[config.mk]
export PLATFORM = asap7
export DESIGN_NAME = mem_arbiter
export DESIGN_NICKNAME = d
export VERILOG_FILES = /design/src/rtl/mem_arbiter.sv
export SDC_FILE = /design/constraint.sdc
export NUM_CORES = 1
export LEC_CHECK = 0
export BUFFER_PORTS_ARGS = -buffer_cell BUFx3_ASAP7_75t_R
export CAP_MARGIN = 20
export CORE_MARGIN = 3
export CORE_UTILIZATION = 50
export CORNER = TC
export CTS_BUF_LIST = BUFx2_ASAP7_75t_R BUFx4_ASAP7_75t_R BUFx8_ASAP7_75t_R
export DETAILED_ROUTE_END_ITERATION = 12
export HOLD_SLACK_MARGIN = 12.0
export PLACE_DENSITY = 0.8
export SYNTH_ARGS = -nofsm -noshare
export SYNTH_HDL_FRONTEND = slang
export SYNTH_SLANG_ARGS = --single-unit
export TNS_END_PERCENT = 100
[constraint.sdc]
# times in ps, capacitances in fF
create_clock -name ma_clk -period 270 [get_ports ma_clk]
set_input_delay 27 -clock ma_clk [delete_from_list [all_inputs] [get_ports ma_clk]]
set_output_delay 27 -clock ma_clk [all_outputs]
set_load 2 [all_outputs]
[src/rtl/mem_arbiter.sv]
// mem_arbiter: shares one single-port memory between fetch and data requesters,
// data first with a fetch anti-starvation streak limit and a response timeout. Rev 1.0
`default_nettype none

module mem_arbiter #(
  parameter int AWIDTH_M   = 32,
  parameter int DWIDTH_M   = 32,
  parameter int MAX_STREAK = 4,
  parameter int TIMEOUT    = 64
) (
  input  logic                ma_clk,
  input  logic                ma_rst,
  input  logic                ma_i_if_req,
  input  logic [AWIDTH_M-1:0] ma_i_if_addr,
  output logic                ma_o_if_valid,
  output logic [DWIDTH_M-1:0] ma_o_if_instr,
  input  logic                ma_i_d_req,
  input  logic                ma_i_d_we,
  input  logic [3:0]          ma_i_d_mask,
  input  logic [AWIDTH_M-1:0] ma_i_d_addr,
  input  logic [DWIDTH_M-1:0] ma_i_d_wdata,
  output logic                ma_o_d_valid,
  output logic [DWIDTH_M-1:0] ma_o_d_rdata,
  output logic                ma_o_m_req,
  output logic                ma_o_m_we,
  output logic [3:0]          ma_o_m_mask,
  output logic [AWIDTH_M-1:0] ma_o_m_addr,
  output logic [DWIDTH_M-1:0] ma_o_m_wdata,
  input  logic                ma_i_m_ack,
  input  logic [DWIDTH_M-1:0] ma_i_m_rdata,
  output logic                ma_o_stall_if,
  output logic                ma_o_stall_mem,
  output logic                ma_o_err
);

  localparam logic [3:0] STREAK_MAX = 4'(MAX_STREAK);
  localparam logic [7:0] TCNT_LAST  = 8'(TIMEOUT - 1);

  typedef enum logic [1:0] {
    IDLE    = 2'd0,
    IF_BUSY = 2'd1,
    D_BUSY  = 2'd2,
    RESP    = 2'd3
  } state_t;

  state_t     state, state_nx;
  logic [3:0] streak;
  logic [7:0] tcnt;
  logic       grant_d, grant_if, done, abort;

  always_ff @(posedge ma_clk or negedge ma_rst) begin
    if (!ma_rst) state <= IDLE;
    else         state <= state_nx;
  end

  always_comb begin
    state_nx = state;
    grant_d  = 1'b0;
    grant_if = 1'b0;
    done     = 1'b0;
    abort    = 1'b0;
    case (state)
      IDLE: begin
        if (ma_i_d_req && (!ma_i_if_req || streak < STREAK_MAX)) begin
          grant_d  = 1'b1;
          state_nx = D_BUSY;
        end else if (ma_i_if_req) begin
          grant_if = 1'b1;
          state_nx = IF_BUSY;
        end
      end
      IF_BUSY, D_BUSY: begin
        // ack beats a coinciding timeout
        if (ma_i_m_ack) begin
          done     = 1'b1;
          state_nx = RESP;
        end else if (tcnt == TCNT_LAST) begin
          abort    = 1'b1;
          state_nx = RESP;
        end
      end
      RESP:    state_nx = IDLE;
      default: state_nx = IDLE;
    endcase
  end

  always_ff @(posedge ma_clk or negedge ma_rst) begin
    if (!ma_rst) begin
      streak        <= '0;
      tcnt          <= '0;
      ma_o_m_req    <= 1'b0;
      ma_o_m_we     <= 1'b0;
      ma_o_m_mask   <= '0;
      ma_o_m_addr   <= '0;
      ma_o_m_wdata  <= '0;
      ma_o_if_valid <= 1'b0;
      ma_o_if_instr <= '0;
      ma_o_d_valid  <= 1'b0;
      ma_o_d_rdata  <= '0;
      ma_o_err      <= 1'b0;
    end else begin
      ma_o_if_valid <= 1'b0;
      ma_o_d_valid  <= 1'b0;
      ma_o_err      <= 1'b0;
      if (state == IDLE) begin
        if (!ma_i_if_req || grant_if) streak <= '0;
        else if (grant_d)             streak <= streak + 4'd1;
      end
      if (grant_d) begin
        ma_o_m_req   <= 1'b1;
        ma_o_m_we    <= ma_i_d_we;
        ma_o_m_mask  <= ma_i_d_mask;
        ma_o_m_addr  <= ma_i_d_addr;
        ma_o_m_wdata <= ma_i_d_wdata;
        tcnt         <= '0;
      end else if (grant_if) begin
        ma_o_m_req   <= 1'b1;
        ma_o_m_we    <= 1'b0;
        ma_o_m_mask  <= 4'hF;
        ma_o_m_addr  <= ma_i_if_addr;
        ma_o_m_wdata <= '0;
        tcnt         <= '0;
      end
      if (done || abort) begin
        ma_o_m_req <= 1'b0;
        ma_o_err   <= abort;
        if (state == IF_BUSY) begin
          ma_o_if_valid <= 1'b1;
          ma_o_if_instr <= done ? ma_i_m_rdata : '0;
        end else begin
          ma_o_d_valid <= 1'b1;
          ma_o_d_rdata <= (done && !ma_o_m_we) ? ma_i_m_rdata : '0;
        end
      end else if (state == IF_BUSY || state == D_BUSY) begin
        tcnt <= tcnt + 8'd1;
      end
    end
  end

  assign ma_o_stall_if  = ma_i_if_req & ~ma_o_if_valid;
  assign ma_o_stall_mem = ma_i_d_req & ~ma_o_d_valid;

endmodule

`default_nettype wire

==> run summary, run 1 <==
The internal power came out at 2.20 mW. For this block, the routed nets add up to between 3000 and 4000 um of wire. For this run, the top clock speed supported by timing is 3780 MHz.

The signal on the critical path passes through BUFx3, NAND2x1, AO21x2, BUFx6f, AO22x2, BUFx2. The area after detailed placement came out at approximately 130 um^2. Summed over all cells, the static leakage comes to around 120 nW. STA classifies the critical path endpoint as a register.

The clock-pin transition on the worst setup and hold timing paths came out at between 15 and 20 ps. The starting DRC count in detailed routing came out at 223. Setup repair after global routing left no endpoint under its margin. The wire length the detailed router placed on M2 is approximately 970 um.

The worst hold path depth came out at 5. The clock root buffer master is BUFx4_ASAP7_75t_R. The routed length on M4 is approximately 570 um.

The final antenna-violating net count is 0. STA classifies the critical path startpoint as a register. For flop-to-flop paths, the worst setup slack is ~5.4 ps. The HPWL after detailed placement is ~2400 um. The endpoint arrival time on the critical path is around 320 ps. Detailed routing placed a total of roughly 1900 um of wire on M3.

The largest clock skew in the final design is a little under 5 ps. The TritonCTS clock tree is built. The horizontal extent of the die is around 20 um.

The startpoint identified for the worst register-to-register timing path is state[0]$_DFFE_PN0P_. The sum of negative setup slack is 0 ps. On the worst path, the slowest cell contributes a delay of around 72 ps. The design draws 3.46 mW.

The library cells used most frequently in the layout, excluding fill and tap cells, are BUFx2_ASAP7_75t_R, BUFx3_ASAP7_75t_R, INVx1_ASAP7_75t_R. The max-cap violation count came out at 0. The row count is roughly 50.

The maximum number of pins on one net before global-route repair came out at 52. The critical path is of the reg2reg type. The number of filler cells placed in the layout is 702.

The count of pins on the block boundary came out at between 200 and 300. The clock share of power came out at 0.149. The first-pass iteration count of the detailed router came out at 4. Averaged over all synthesized cells, the footprint is about 0.16 um^2. The origin of the worst min-delay path is ma_i_m_rdata[28].

The number of buffer cells added on primary ports is around 280. The total inserted antenna cells is 0. For hold timing, the worst endpoint is ma_o_d_rdata[28]$_DFFE_PN0P_.

Buffers inserted during clock tree synthesis total 17. The wire length of the first global-routing pass came out at 5110 um. The kind of cell with the highest combined delay along the critical path is buffers and inverters.

The max-slew violation total from the final report came to 0. The relative contribution of combinational cells to total power came out at 0.531. The total global routing track utilization came out at 0.100. The cell count of the worst reg-to-reg path came out at 6. The number of global-route vias before repair is between 8000 and 9000. The via count is 10100.

The area of all placed cells without fillers came out at 165 um^2. The H-tree depth is 4. In the final layout, the share of cells above drive strength 1 is 0.577. The post-detailed-route wirelength per cell is between 2 and 2.5 um.

In this run the deepest clock path goes through 2 buffers. The proportion of synthesized chip area in sequential cells is 0.565. The endpoint of the lowest-slack register-to-register path is ma_o_m_wdata[19]$_DFFE_PN0P_. In the synthesized netlist the dominant register cell turns out to be DFFASRHQNx1_ASAP7_75t_R. The largest individual stage delay along the critical path comes from the cell DFFASRHQNx1_ASAP7_75t_R.

The required arrival time at the worst endpoint is 330 ps. After detailed routing, no signal wire sits above M5. Post-CTS repair changed the size of 0 cells.

The count of mapped cells out of synthesis is approximately 650. The peak fanout along the critical path is 28. Dividing total power by cell area gives a power density of between 20000 and 25000 nW/um^2. The net switching power is about 1.3 mW. The clock net in this run drives a total of between 150 and 200 sinks. For this run, the number of Yosys warnings is 1. The path class of the tightest hold or removal check is in2reg. After layout, the minimum clock period comes to between 200 and 300 ps. IR analysis of the VDD net gives a maximum drop of ~6.7 mV. The flow ran to the end, and the final reports show no timing, DRC or antenna violations.

The count of final setup violators came out at 0. For this configuration, the core starts out at a cell density of 0.518. The netlist area before placement is ~100 um^2. The final worst-path cycle share came out at 0.980. Of the total power, registers draw 0.320.

The normalized max-slew margin is 0.254. The global-route congestion overflow total is 0. The DRC violation count after routing is 0. The die outline height is a little over 20 um.

The mean number of vias per cell is about 6.5. The most frequent standard cell in the layout excluding fill and tap cells is BUFx2_ASAP7_75t_R. The switching fraction of total power came out at 0.365.

Once layout is complete, the utilization of the core stands at 0.844. The full die area is 409 um^2. The total core area came out at just under 200 um^2. The global placement routability congestion is 0.589. The combined buffer and inverter count along the critical path is 3. For the pin with the worst max-slew slack, the measured transition is roughly 240 ps.

The register bit total from synthesis is between 150 and 200. The final hold violation count came to 0. The clock insertion delay at the later pin of the skew report came out at slightly below 80 ps.

In the synthesized netlist the async set-or-reset flop fraction comes to 1.00. The total number of nets in the final design is around 1600. The number of library cell types mapped by synthesis came out at 32.

The area overhead of the layout relative to synthesis is 63.0%.
## repair_timing
item	in CTS	in global routing
hold buffers	240	114
setup endpoints to repair	1	40
hold endpoints to repair	186	47
setup buffers	1	5
pin swaps	0	1
## how the worst max path moves through the flow
stage | startpoint | end | slack, ps | cells past startpoint
final | state[0]$_DFFE_PN0P_ | ma_o_m_wdata[19]$_DFFE_PN0P_ | 5 | 6
after global routing | state[0]$_DFFE_PN0P_ | ma_o_m_wdata[26]$_DFFE_PN0P_ | 0.03 | 6
after CTS | state[0]$_DFFE_PN0P_ | ma_o_m_wdata[1]$_DFFE_PN0P_ | 4 | 6
after detailed placement | tcnt[3]$_DFF_PN0_ | state[0]$_DFFE_PN0P_ | 13 | 4
after global placement | tcnt[3]$_DFF_PN0_ | state[0]$_DFFE_PN0P_ | 15 | 4
after floorplan | tcnt[0]$_DFF_PN0_ | state[0]$_DFFE_PN0P_ | 15 | 5
## stage by stage
step	hold slack [ps]	instances	setup WS (ps)
2_1_floorplan	5.84	801	15.1
3_3_place_gp	49.1	1161	15.3
3_5_place_dp	49.0	1161	12.7
4_1_cts	-15.7	1434	4.29
5_1_grt	12.8	1553	0.0331
6_report	17.1	1553	5.38
## cells in the mapped netlist, drive strengths merged (3+ instances only)
master,count,area (um^2)
AND4,32,3.27
DFFASRHQN,151,57.2
NOR2,8,0.700
OA211,4,0.467
AOI22,4,0.583
OR3,4,0.350
AO21,39,3.41
OR2,35,3.06
OR4,3,0.306
AO32,33,3.85
OA21,37,3.78
AO22,65,9.26
AND3,8,0.700
AND2,7,0.671
BUF,49,4.34
INV,155,6.78
OAI21,4,0.467
## state kept, by name (all words and copies together) (netlist names)
name,flops
ma_o_err,1
streak,4
ma_o_m_req,1
ma_o_if_instr,32
tcnt,8
ma_o_m_wdata,32
ma_o_m_addr,32
ma_o_d_valid,1
state,2
ma_o_m_we,1
ma_o_m_mask,4
ma_o_if_valid,1
ma_o_d_rdata,32
## cell type report
class | instances | area, um^2 | area share
flip-flops and latches | 151 | 57.2 | 0.347
clock buffers | 19 | 3.15 | 0.0191
clock inverters | 13 | 1.40 | 0.00848
multi-input cells | 295 | 32.8 | 0.199
well taps | 102 | 2.97 | 0.0180
repair buffers | 667 | 54.0 | 0.327
tie cells | 151 | 6.60 | 0.0400
inverters | 155 | 6.78 | 0.0411
## power groups by stage
stage / registers [mW] / clock network [mW] / logic (mW)
floorplan: 1.10 / 0 / 1.02
global placement: 1.11 / 0 / 1.60
detailed placement: 1.12 / 0 / 1.62
CTS: 1.10 / 0.515 / 1.77
global route: 1.12 / 0.540 / 1.91
finish: 1.11 / 0.517 / 1.84
## worst min-delay path, delay by kind of cell
kind	cells	cell delay [ps]
AND/OR/NAND/NOR	1	16
AO/OA/AOI/OAI	1	17
buffers and inverters	3	50
## layer usage
metal,vias up,global-route usage
M1,3608,-
M2,5197,0.176
M3,1052,0.200
M4,218,0.0549
M5,0,0.0622
M6,0,0
M7,-,0
## kinds of logic after synthesis
kind of cell	share of synthesized area
AND/OR/NAND/NOR	0.0979
AO/OA/AOI/OAI	0.225
other	0.000432
XOR/XNOR	0.00158
flip-flops	0.565
buffers and inverters	0.110
No activity file was read; power rests on OpenSTA's default activity.
==> inputs of run 2 (changes only) <==
CORE_MARGIN = 1   (was 3)
REMOVE_ABC_BUFFERS = 1   (was default)
==> run 2 against run 1 <==
Net effect:
- die area shrank 36%
- first-iteration DRC count grew 66%
- hold slack lost 2.6 ps
- via count grew 2.4%
- clock skew shrank 0.057 ps
- global-route usage grew 3.4 points
- combinational power shrank 3%
- worst setup slack lost 1.0 ps
==> run summary, run 2 (synthesis gave the netlist of run 1 again) <==
Outcome: finished clean (unchanged). The share of the core filled with cells in the final layout came out at 0.823 (was 0.844). The sum of negative setup slack came out at 0 ps (unchanged).

The critical register-to-register path startpoint is state[1]$_DFFE_PN0P_ (was state[0]$_DFFE_PN0P_). The leakage power of the design came out at 123 nW (was 125 nW). The full die area was 263 um^2 (was 409 um^2). The clock insertion delay at the later pin of the skew report is 78 ps (about the same). The total inserted antenna cells is 0 (unchanged). The number of filler cells placed in the layout came out at 764 (was 702).

The max-slew violation total from the final report came out at 0 (unchanged). The endpoint of the lowest-slack register-to-register path is ma_o_m_addr[21]$_DFFE_PN0P_ (was ma_o_m_wdata[19]$_DFFE_PN0P_). The time the final worst path needs with I/O delays and setup came to 266 ps (was 265 ps). The initial cell density of the core is 0.508 (was 0.518).

The internal power came to 2.16 mW (was 2.20 mW). The total wirelength of the detailed-routed design came out at 3330 um (was 3790 um). The total number of nets in the final design was 1565 (was 1576). The mean number of vias per cell came to 6.68 (was 6.49). The maximum number of pins on one net before global-route repair came out at 56 (was 52). The end point of the critical path was ma_o_m_addr[21]$_DFFE_PN0P_ (was ma_o_m_wdata[19]$_DFFE_PN0P_).

The normalized max-slew margin was 0.399 (was 0.254). The via count came out at 10300 (was 10100). The final hold violation count is 0 (unchanged).

The DRC violation count after routing is 0 (unchanged). The number of buffer cells added on primary ports is 276 (unchanged). The net switching power is 1.25 mW (was 1.26 mW). The first-pass iteration count of the detailed router came to 4 (unchanged).

The clock root buffer master is BUFx4_ASAP7_75t_R (unchanged). The final antenna-violating net count is 0 (unchanged). The top achievable clock speed was 3760 MHz (was 3780 MHz). The global-route M3 utilization came out at 0.270 (was 0.200).

The peak supply drop came out at 7.59 mV (was 6.69 mV). The count of final setup violators is 0 (unchanged). The beginning of the critical path was state[1]$_DFFE_PN0P_ (was state[0]$_DFFE_PN0P_).

The maximum count of clock buffers along a single path is 2 (unchanged). The kind of critical path is reg2reg (unchanged). The fraction of final layout cells with drive strength greater than 1 is 0.574 (was 0.577). The TritonCTS clock tree is built (unchanged). The HPWL after detailed placement came out at 1790 um (was 2400 um). The horizontal extent of the die is 16.2 um (was 20.2 um). The endpoint arrival time on the critical path came out at 337 ps (was 325 ps). The wire length of the first global-routing pass was 4550 um (was 5110 um).

The required arrival time at the worst endpoint is 341 ps (was 330 ps). The largest clock skew in the final design came out at 4.84 ps (was 4.90 ps). RSZ-0062 raised after global routing: no (unchanged). The CTS buffer count came out at 17 (unchanged).

The die outline height came out at 16.2 um (was 20.2 um). The cell count of the worst reg-to-reg path is 5 (was 6). The number of global-route vias before repair came out at 8896 (was 8939). The area after detailed placement came to 134 um^2 (about the same).

The relative contribution of combinational cells to total power came to 0.525 (was 0.531). The starting DRC count in detailed routing came out at 370 (was 223). The post-detailed-route wirelength per cell is 2.16 um (was 2.44 um). The reg2reg setup slack came out at 4 ps (was 5 ps). The most frequent standard cell in the layout excluding fill and tap cells is BUFx2_ASAP7_75t_R (unchanged). The M2 capacity usage during global routing came out at 0.282 (was 0.176). The clock-pin transition on the worst setup and hold timing paths came out at 22 ps (was 19 ps). The clock share of power came out at 0.150 (was 0.149). The peak fanout along the critical path came to 41 (was 28). The routing usage on M4 is 0.0787 (was 0.0549). The H-tree depth was 4 (unchanged).

The max-cap violation count is 0 (unchanged). The ratio of total power to cell area came out at 20800 nW/um^2 (was 21000 nW/um^2). The share of total power in sequential cells came out at 0.326 (was 0.320).

The global placement routability congestion came out at 0.548 (was 0.589). The area of all placed cells without fillers is 164 um^2 (was 165 um^2). The final total power is 3.42 mW (was 3.46 mW). The most crowded layer after global routing is M2 (was M3). The critical path endpoint category is a register (unchanged). The slew at the pin closest to its max-slew limit came out at 192 ps (was 239 ps). The total core area came out at 199 um^2 (was 196 um^2).

The path category of the worst min-delay check is in2reg (unchanged). The switching fraction of total power came out at 0.367 (was 0.365). The clock sink total is 151 (unchanged).

The total global routing track utilization is 0.134 (was 0.100). Commonest non-fill, non-tap cells in the layout: BUFx2_ASAP7_75t_R, BUFx3_ASAP7_75t_R, INVx1_ASAP7_75t_R (unchanged). The global-route congestion overflow total came out at 0 (unchanged).

The area overhead of the layout relative to synthesis is 62.1% (was 63.0%). The row count came out at 52 (was 51). The count of pins on the block boundary is 277 (unchanged). The kind of start point of the critical path is a register (unchanged). The final worst-path cycle share came out at 0.984 (was 0.980).
## run 2: critical path, stage by stage (launching register included)
cell and delay (ps):
DFFASRHQNx1_ASAP7_75t_R 75, AND2x4_ASAP7_75t_R 32, OA211x2_ASAP7_75t_R 42, BUFx6f_ASAP7_75t_R 31, OR2x2_ASAP7_75t_R 38, AO22x2_ASAP7_75t_R 29
## run 2: per-layer routing
metal | vias up | routed length, um
M1 | 3586 | -
M2 | 5372 | 945
M3 | 1205 | 1690
M4 | 150 | 584
M5 | 0 | 116
M6 | 0 | 0
M7 | - | 0
## run 2: power groups by stage
stage / Clock [mW] / Combinational (mW) / Sequential, mW
after floorplan: 0 / 0.919 / 1.12
after detailed placement: 0 / 1.57 / 1.12
after global routing: 0.529 / 1.85 / 1.12
after global placement: 0 / 1.55 / 1.11
final: 0.511 / 1.79 / 1.11
after CTS: 0.505 / 1.70 / 1.10
## run 2: worst min path at each step
| stage | end | cells past startpoint | start | slack [ps] |
|---|---|---|---|---|
| CTS | ma_o_m_addr[1]$_DFFE_PN0P_ | 3 | ma_i_d_addr[1] | -15 |
| finish | ma_o_m_wdata[14]$_DFFE_PN0P_ | 5 | ma_i_d_wdata[14] | 15 |
| global placement | ma_o_m_wdata[16]$_DFFE_PN0P_ | 2 | ma_i_d_wdata[16] | 49 |
| floorplan | ma_o_d_rdata[0]$_DFFE_PN0P_ | 0 | ma_rst | 6 |
| global route | ma_o_m_wdata[14]$_DFFE_PN0P_ | 5 | ma_i_d_wdata[14] | 11 |
| detailed placement | ma_o_m_wdata[20]$_DFFE_PN0P_ | 2 | ma_i_d_wdata[20] | 49 |
## run 2: through the flow
stage          hold WS (ps)  setup WS (ps)  std cells
2_1_floorplan          5.84           -139        752
3_3_place_gp           48.6           20.6       1156
3_5_place_dp           48.8           17.1       1156
4_1_cts               -15.3           11.3       1427
5_1_grt                10.9           2.53       1544
6_report               14.5           4.35       1544
## run 2: final cells by class
type                            count  area, um^2  share of cell area
Multi-Input combinational cell    295        32.8               0.200
Sequential cell                   151        57.2               0.349
Tie cell                          151        6.60              0.0403
Clock inverter                     14        1.46             0.00889
Tap cell                          104        3.03              0.0185
Inverter                          155        6.78              0.0413
Clock buffer                       18        2.97              0.0181
Timing Repair Buffer              656        53.1               0.324
## run 2: what timing repair did
action / CTS / global route
endpoints found under the hold margin: 176 / 45
setup buffers: 0 / 2
hold buffers: 239 / 115
resized for setup: 0 / 1
setup endpoints to repair: 0 / 10
==> inputs of run 3 (changes only) <==
CORE_UTILIZATION = 34   (was 50)
PLACE_DENSITY = default   (was 0.8)
==> run 3 against run 2 <==
Net effect:
- sequential power barely moved
- clock skew barely moved
- fmax hardly changed
- via count decreased by 4.8%
- first-iteration DRC count down 27%
- flip-flop and latch count is the same
- final cell count grew 2.8%
- highest routed layer unchanged
==> run summary, run 3 (synthesis gave the netlist of run 1 again) <==
The count of final setup violators came out at 0 (unchanged). The critical path endpoint category is a register (unchanged). The non-filler instance count after layout came to 1588 (was 1544).

The path category of the worst min-delay check is in2reg (unchanged). The final worst-path cycle share is 0.984 (about the same). The full die area is 371 um^2 (was 263 um^2).

The time the final worst path needs with I/O delays and setup is 266 ps (about the same). RSZ-0062 raised after global routing: yes (was no). The kind of critical path is reg2reg (unchanged). The mean number of vias per cell came out at 6.18 (was 6.68). The final hold violation count is 0 (unchanged).

The leakage power of the design was 126 nW (was 123 nW). The total global routing track utilization came to 0.0948 (was 0.134). The number of global-route vias before repair was 8613 (was 8896). The clock root buffer master was BUFx4_ASAP7_75t_R (unchanged). The count of pins on the block boundary is 277 (unchanged).

The total core area came out at 293 um^2 (was 199 um^2). The reg2reg setup slack is 4 ps (about the same). The area of the multi-input gates is 32.8 um^2 (about the same).

The most frequent standard cell in the layout excluding fill and tap cells is BUFx2_ASAP7_75t_R (unchanged). The maximum number of pins on one net before global-route repair came out at 62 (was 56). The maximum count of clock buffers along a single path is 2 (unchanged).

The peak fanout along the critical path came out at 6 (was 41). The global placement routability congestion is 0.563 (was 0.548). The row count is 63 (was 52). The number of placed cells counting well taps came out at 1182 (was 1156). The slew at the pin closest to its max-slew limit is 178 ps (was 192 ps). The first-pass iteration count of the detailed router came out at 4 (unchanged). The DRC violation count after routing came out at 0 (unchanged). The final total power came to 3.40 mW (was 3.42 mW). The area overhead of the layout relative to synthesis came out at 64.6% (was 62.1%). The clock insertion delay at the later pin of the skew report came out at 78 ps (about the same). The cell count of the worst reg-to-reg path came to 6 (was 5). The routed wire length on M3 is 1380 um (was 1690 um). The horizontal extent of the die is 19.3 um (was 16.2 um). The max-slew violation total from the final report came out at 0 (unchanged). The clock-pin transition on the worst setup and hold timing paths is 19 ps (was 22 ps). Outcome: finished clean (unchanged). The clock sink total is 151 (unchanged). The starting DRC count in detailed routing came out at 270 (was 370). The required arrival time at the worst endpoint is 341 ps (about the same).

The ratio of total power to cell area came out at 20400 nW/um^2 (was 20800 nW/um^2). The total number of nets in the final design is 1588 (was 1565). The global-route congestion overflow total came out at 0 (unchanged). The HPWL after detailed placement was 1970 um (was 1790 um). The total wirelength of the detailed-routed design came out at 3110 um (was 3330 um). The total inserted antenna cells came out at 0 (unchanged).

The area taken by flip-flops and latches was 57.2 um^2 (unchanged). The wire length the detailed router placed on M2 was 1130 um (was 945 um). The final hold slack came to 15.4 ps (was 14.5 ps). The CTS buffer count came out at 17 (unchanged). The fraction of final layout cells with drive strength greater than 1 came to 0.580 (was 0.574). The post-detailed-route wirelength per cell came to 1.96 um (was 2.16 um).

The sum of negative setup slack came out at 0 ps (unchanged). The wire length of the first global-routing pass is 4440 um (was 4550 um). The via count came to 9819 (was 10300). The top achievable clock speed came out at 3770 MHz (was 3760 MHz). The H-tree depth is 4 (unchanged). The peak supply drop came to 5.97 mV (was 7.59 mV).

The number of filler cells placed in the layout came out at 1421 (was 764). The worst hold path depth is 5 (unchanged). The number of buffer cells added on primary ports is 276 (unchanged). The TritonCTS clock tree is built (unchanged). The kind of start point of the critical path was a register (unchanged). Commonest non-fill, non-tap cells in the layout: BUFx2_ASAP7_75t_R, BUFx3_ASAP7_75t_R, INVx1_ASAP7_75t_R (unchanged). The endpoint arrival time on the critical path is 336 ps (was 337 ps). The final antenna-violating net count came out at 0 (unchanged). The worst slack at placement came out at 18.6 ps (was 17.1 ps). The initial cell density of the core came out at 0.345 (was 0.508). The normalized max-slew margin is 0.444 (was 0.399).

The worst setup margin came out at 4.45 ps (was 4.35 ps). The routed length on M4 came out at 508 um (was 584 um). The largest clock skew in the final design was 4.84 ps (about the same).

The die outline height came out at 19.3 um (was 16.2 um). The max-cap violation count was 0 (unchanged).
-- run 3: cell count changes in the layout (fill, tap and decap cells not counted), sizes merged --
cell  change
BUF      +23
INV       -1
-- run 3: cell type report --
class                   count  share of cell area
well taps                 126              0.0221
clock inverters            13             0.00849
multi-input cells         295               0.197
tie cells                 151              0.0396
clock buffers              18              0.0185
flip-flops and latches    151               0.344
inverters                 155              0.0407
repair buffers            679               0.330
-- run 3: critical path, stage by stage (launching register included) --
cell and delay [ps]:
DFFASRHQNx1_ASAP7_75t_R 70, BUFx3_ASAP7_75t_R 27, OR3x1_ASAP7_75t_R 32, OR4x1_ASAP7_75t_R 56, BUFx3_ASAP7_75t_R 31, AND3x1_ASAP7_75t_R 18
AO21x1_ASAP7_75t_R 23
-- run 3: path summary, 6_finish.rpt --
check	from	to
worst max-delay path	tcnt[1]$_DFF_PN0_	tcnt[0]$_DFF_PN0_
worst min-delay path	ma_i_m_rdata[3]	ma_o_d_rdata[3]$_DFFE_PN0P_
worst max register to register	tcnt[1]$_DFF_PN0_	tcnt[0]$_DFF_PN0_
worst min register to register	streak[3]$_DFFE_PN0P_	streak[3]$_DFFE_PN0P_
max in group asynchronous	ma_rst	ma_o_m_addr[12]$_DFFE_PN0P_
min in group asynchronous	ma_rst	ma_o_m_addr[5]$_DFFE_PN0P_
-- run 3: routing by layer --
layer / track usage / up-vias / share of wire
M4: 0.0650 / 100 / 0.16
M5: 0.0245 / 0 / 0.027
M3: 0.167 / 798 / 0.45
M7: 0 / - / 0
M2: 0.215 / 5290 / 0.36
M6: 0 / 0 / 0
M1: - / 3631 / -
-- run 3: through the flow --
| stage | utilization | area (um^2) |
|---|---|---|
| 2_1_floorplan | - | 103 |
| 4_1_cts | 0.535 | 157 |
| 6_report | 0.569 | 167 |
| 3_3_place_gp | 0.460 | 135 |
| 5_1_grt | 0.569 | 167 |
| 3_5_place_dp | 0.460 | 135 |
-- run 3: timing repair --
item / in CTS / in global routing
endpoints found under the setup margin: 0 / 20
hold endpoints to repair: 176 / 66
hold buffers: 243 / 128
resized for setup: 0 / 1
setup buffers: 0 / 4
-- run 3: where the power goes --
group	switching, mW	internal [mW]
sequential	0.0960	1.00
combinational	0.846	0.938
clock	0.272	0.244
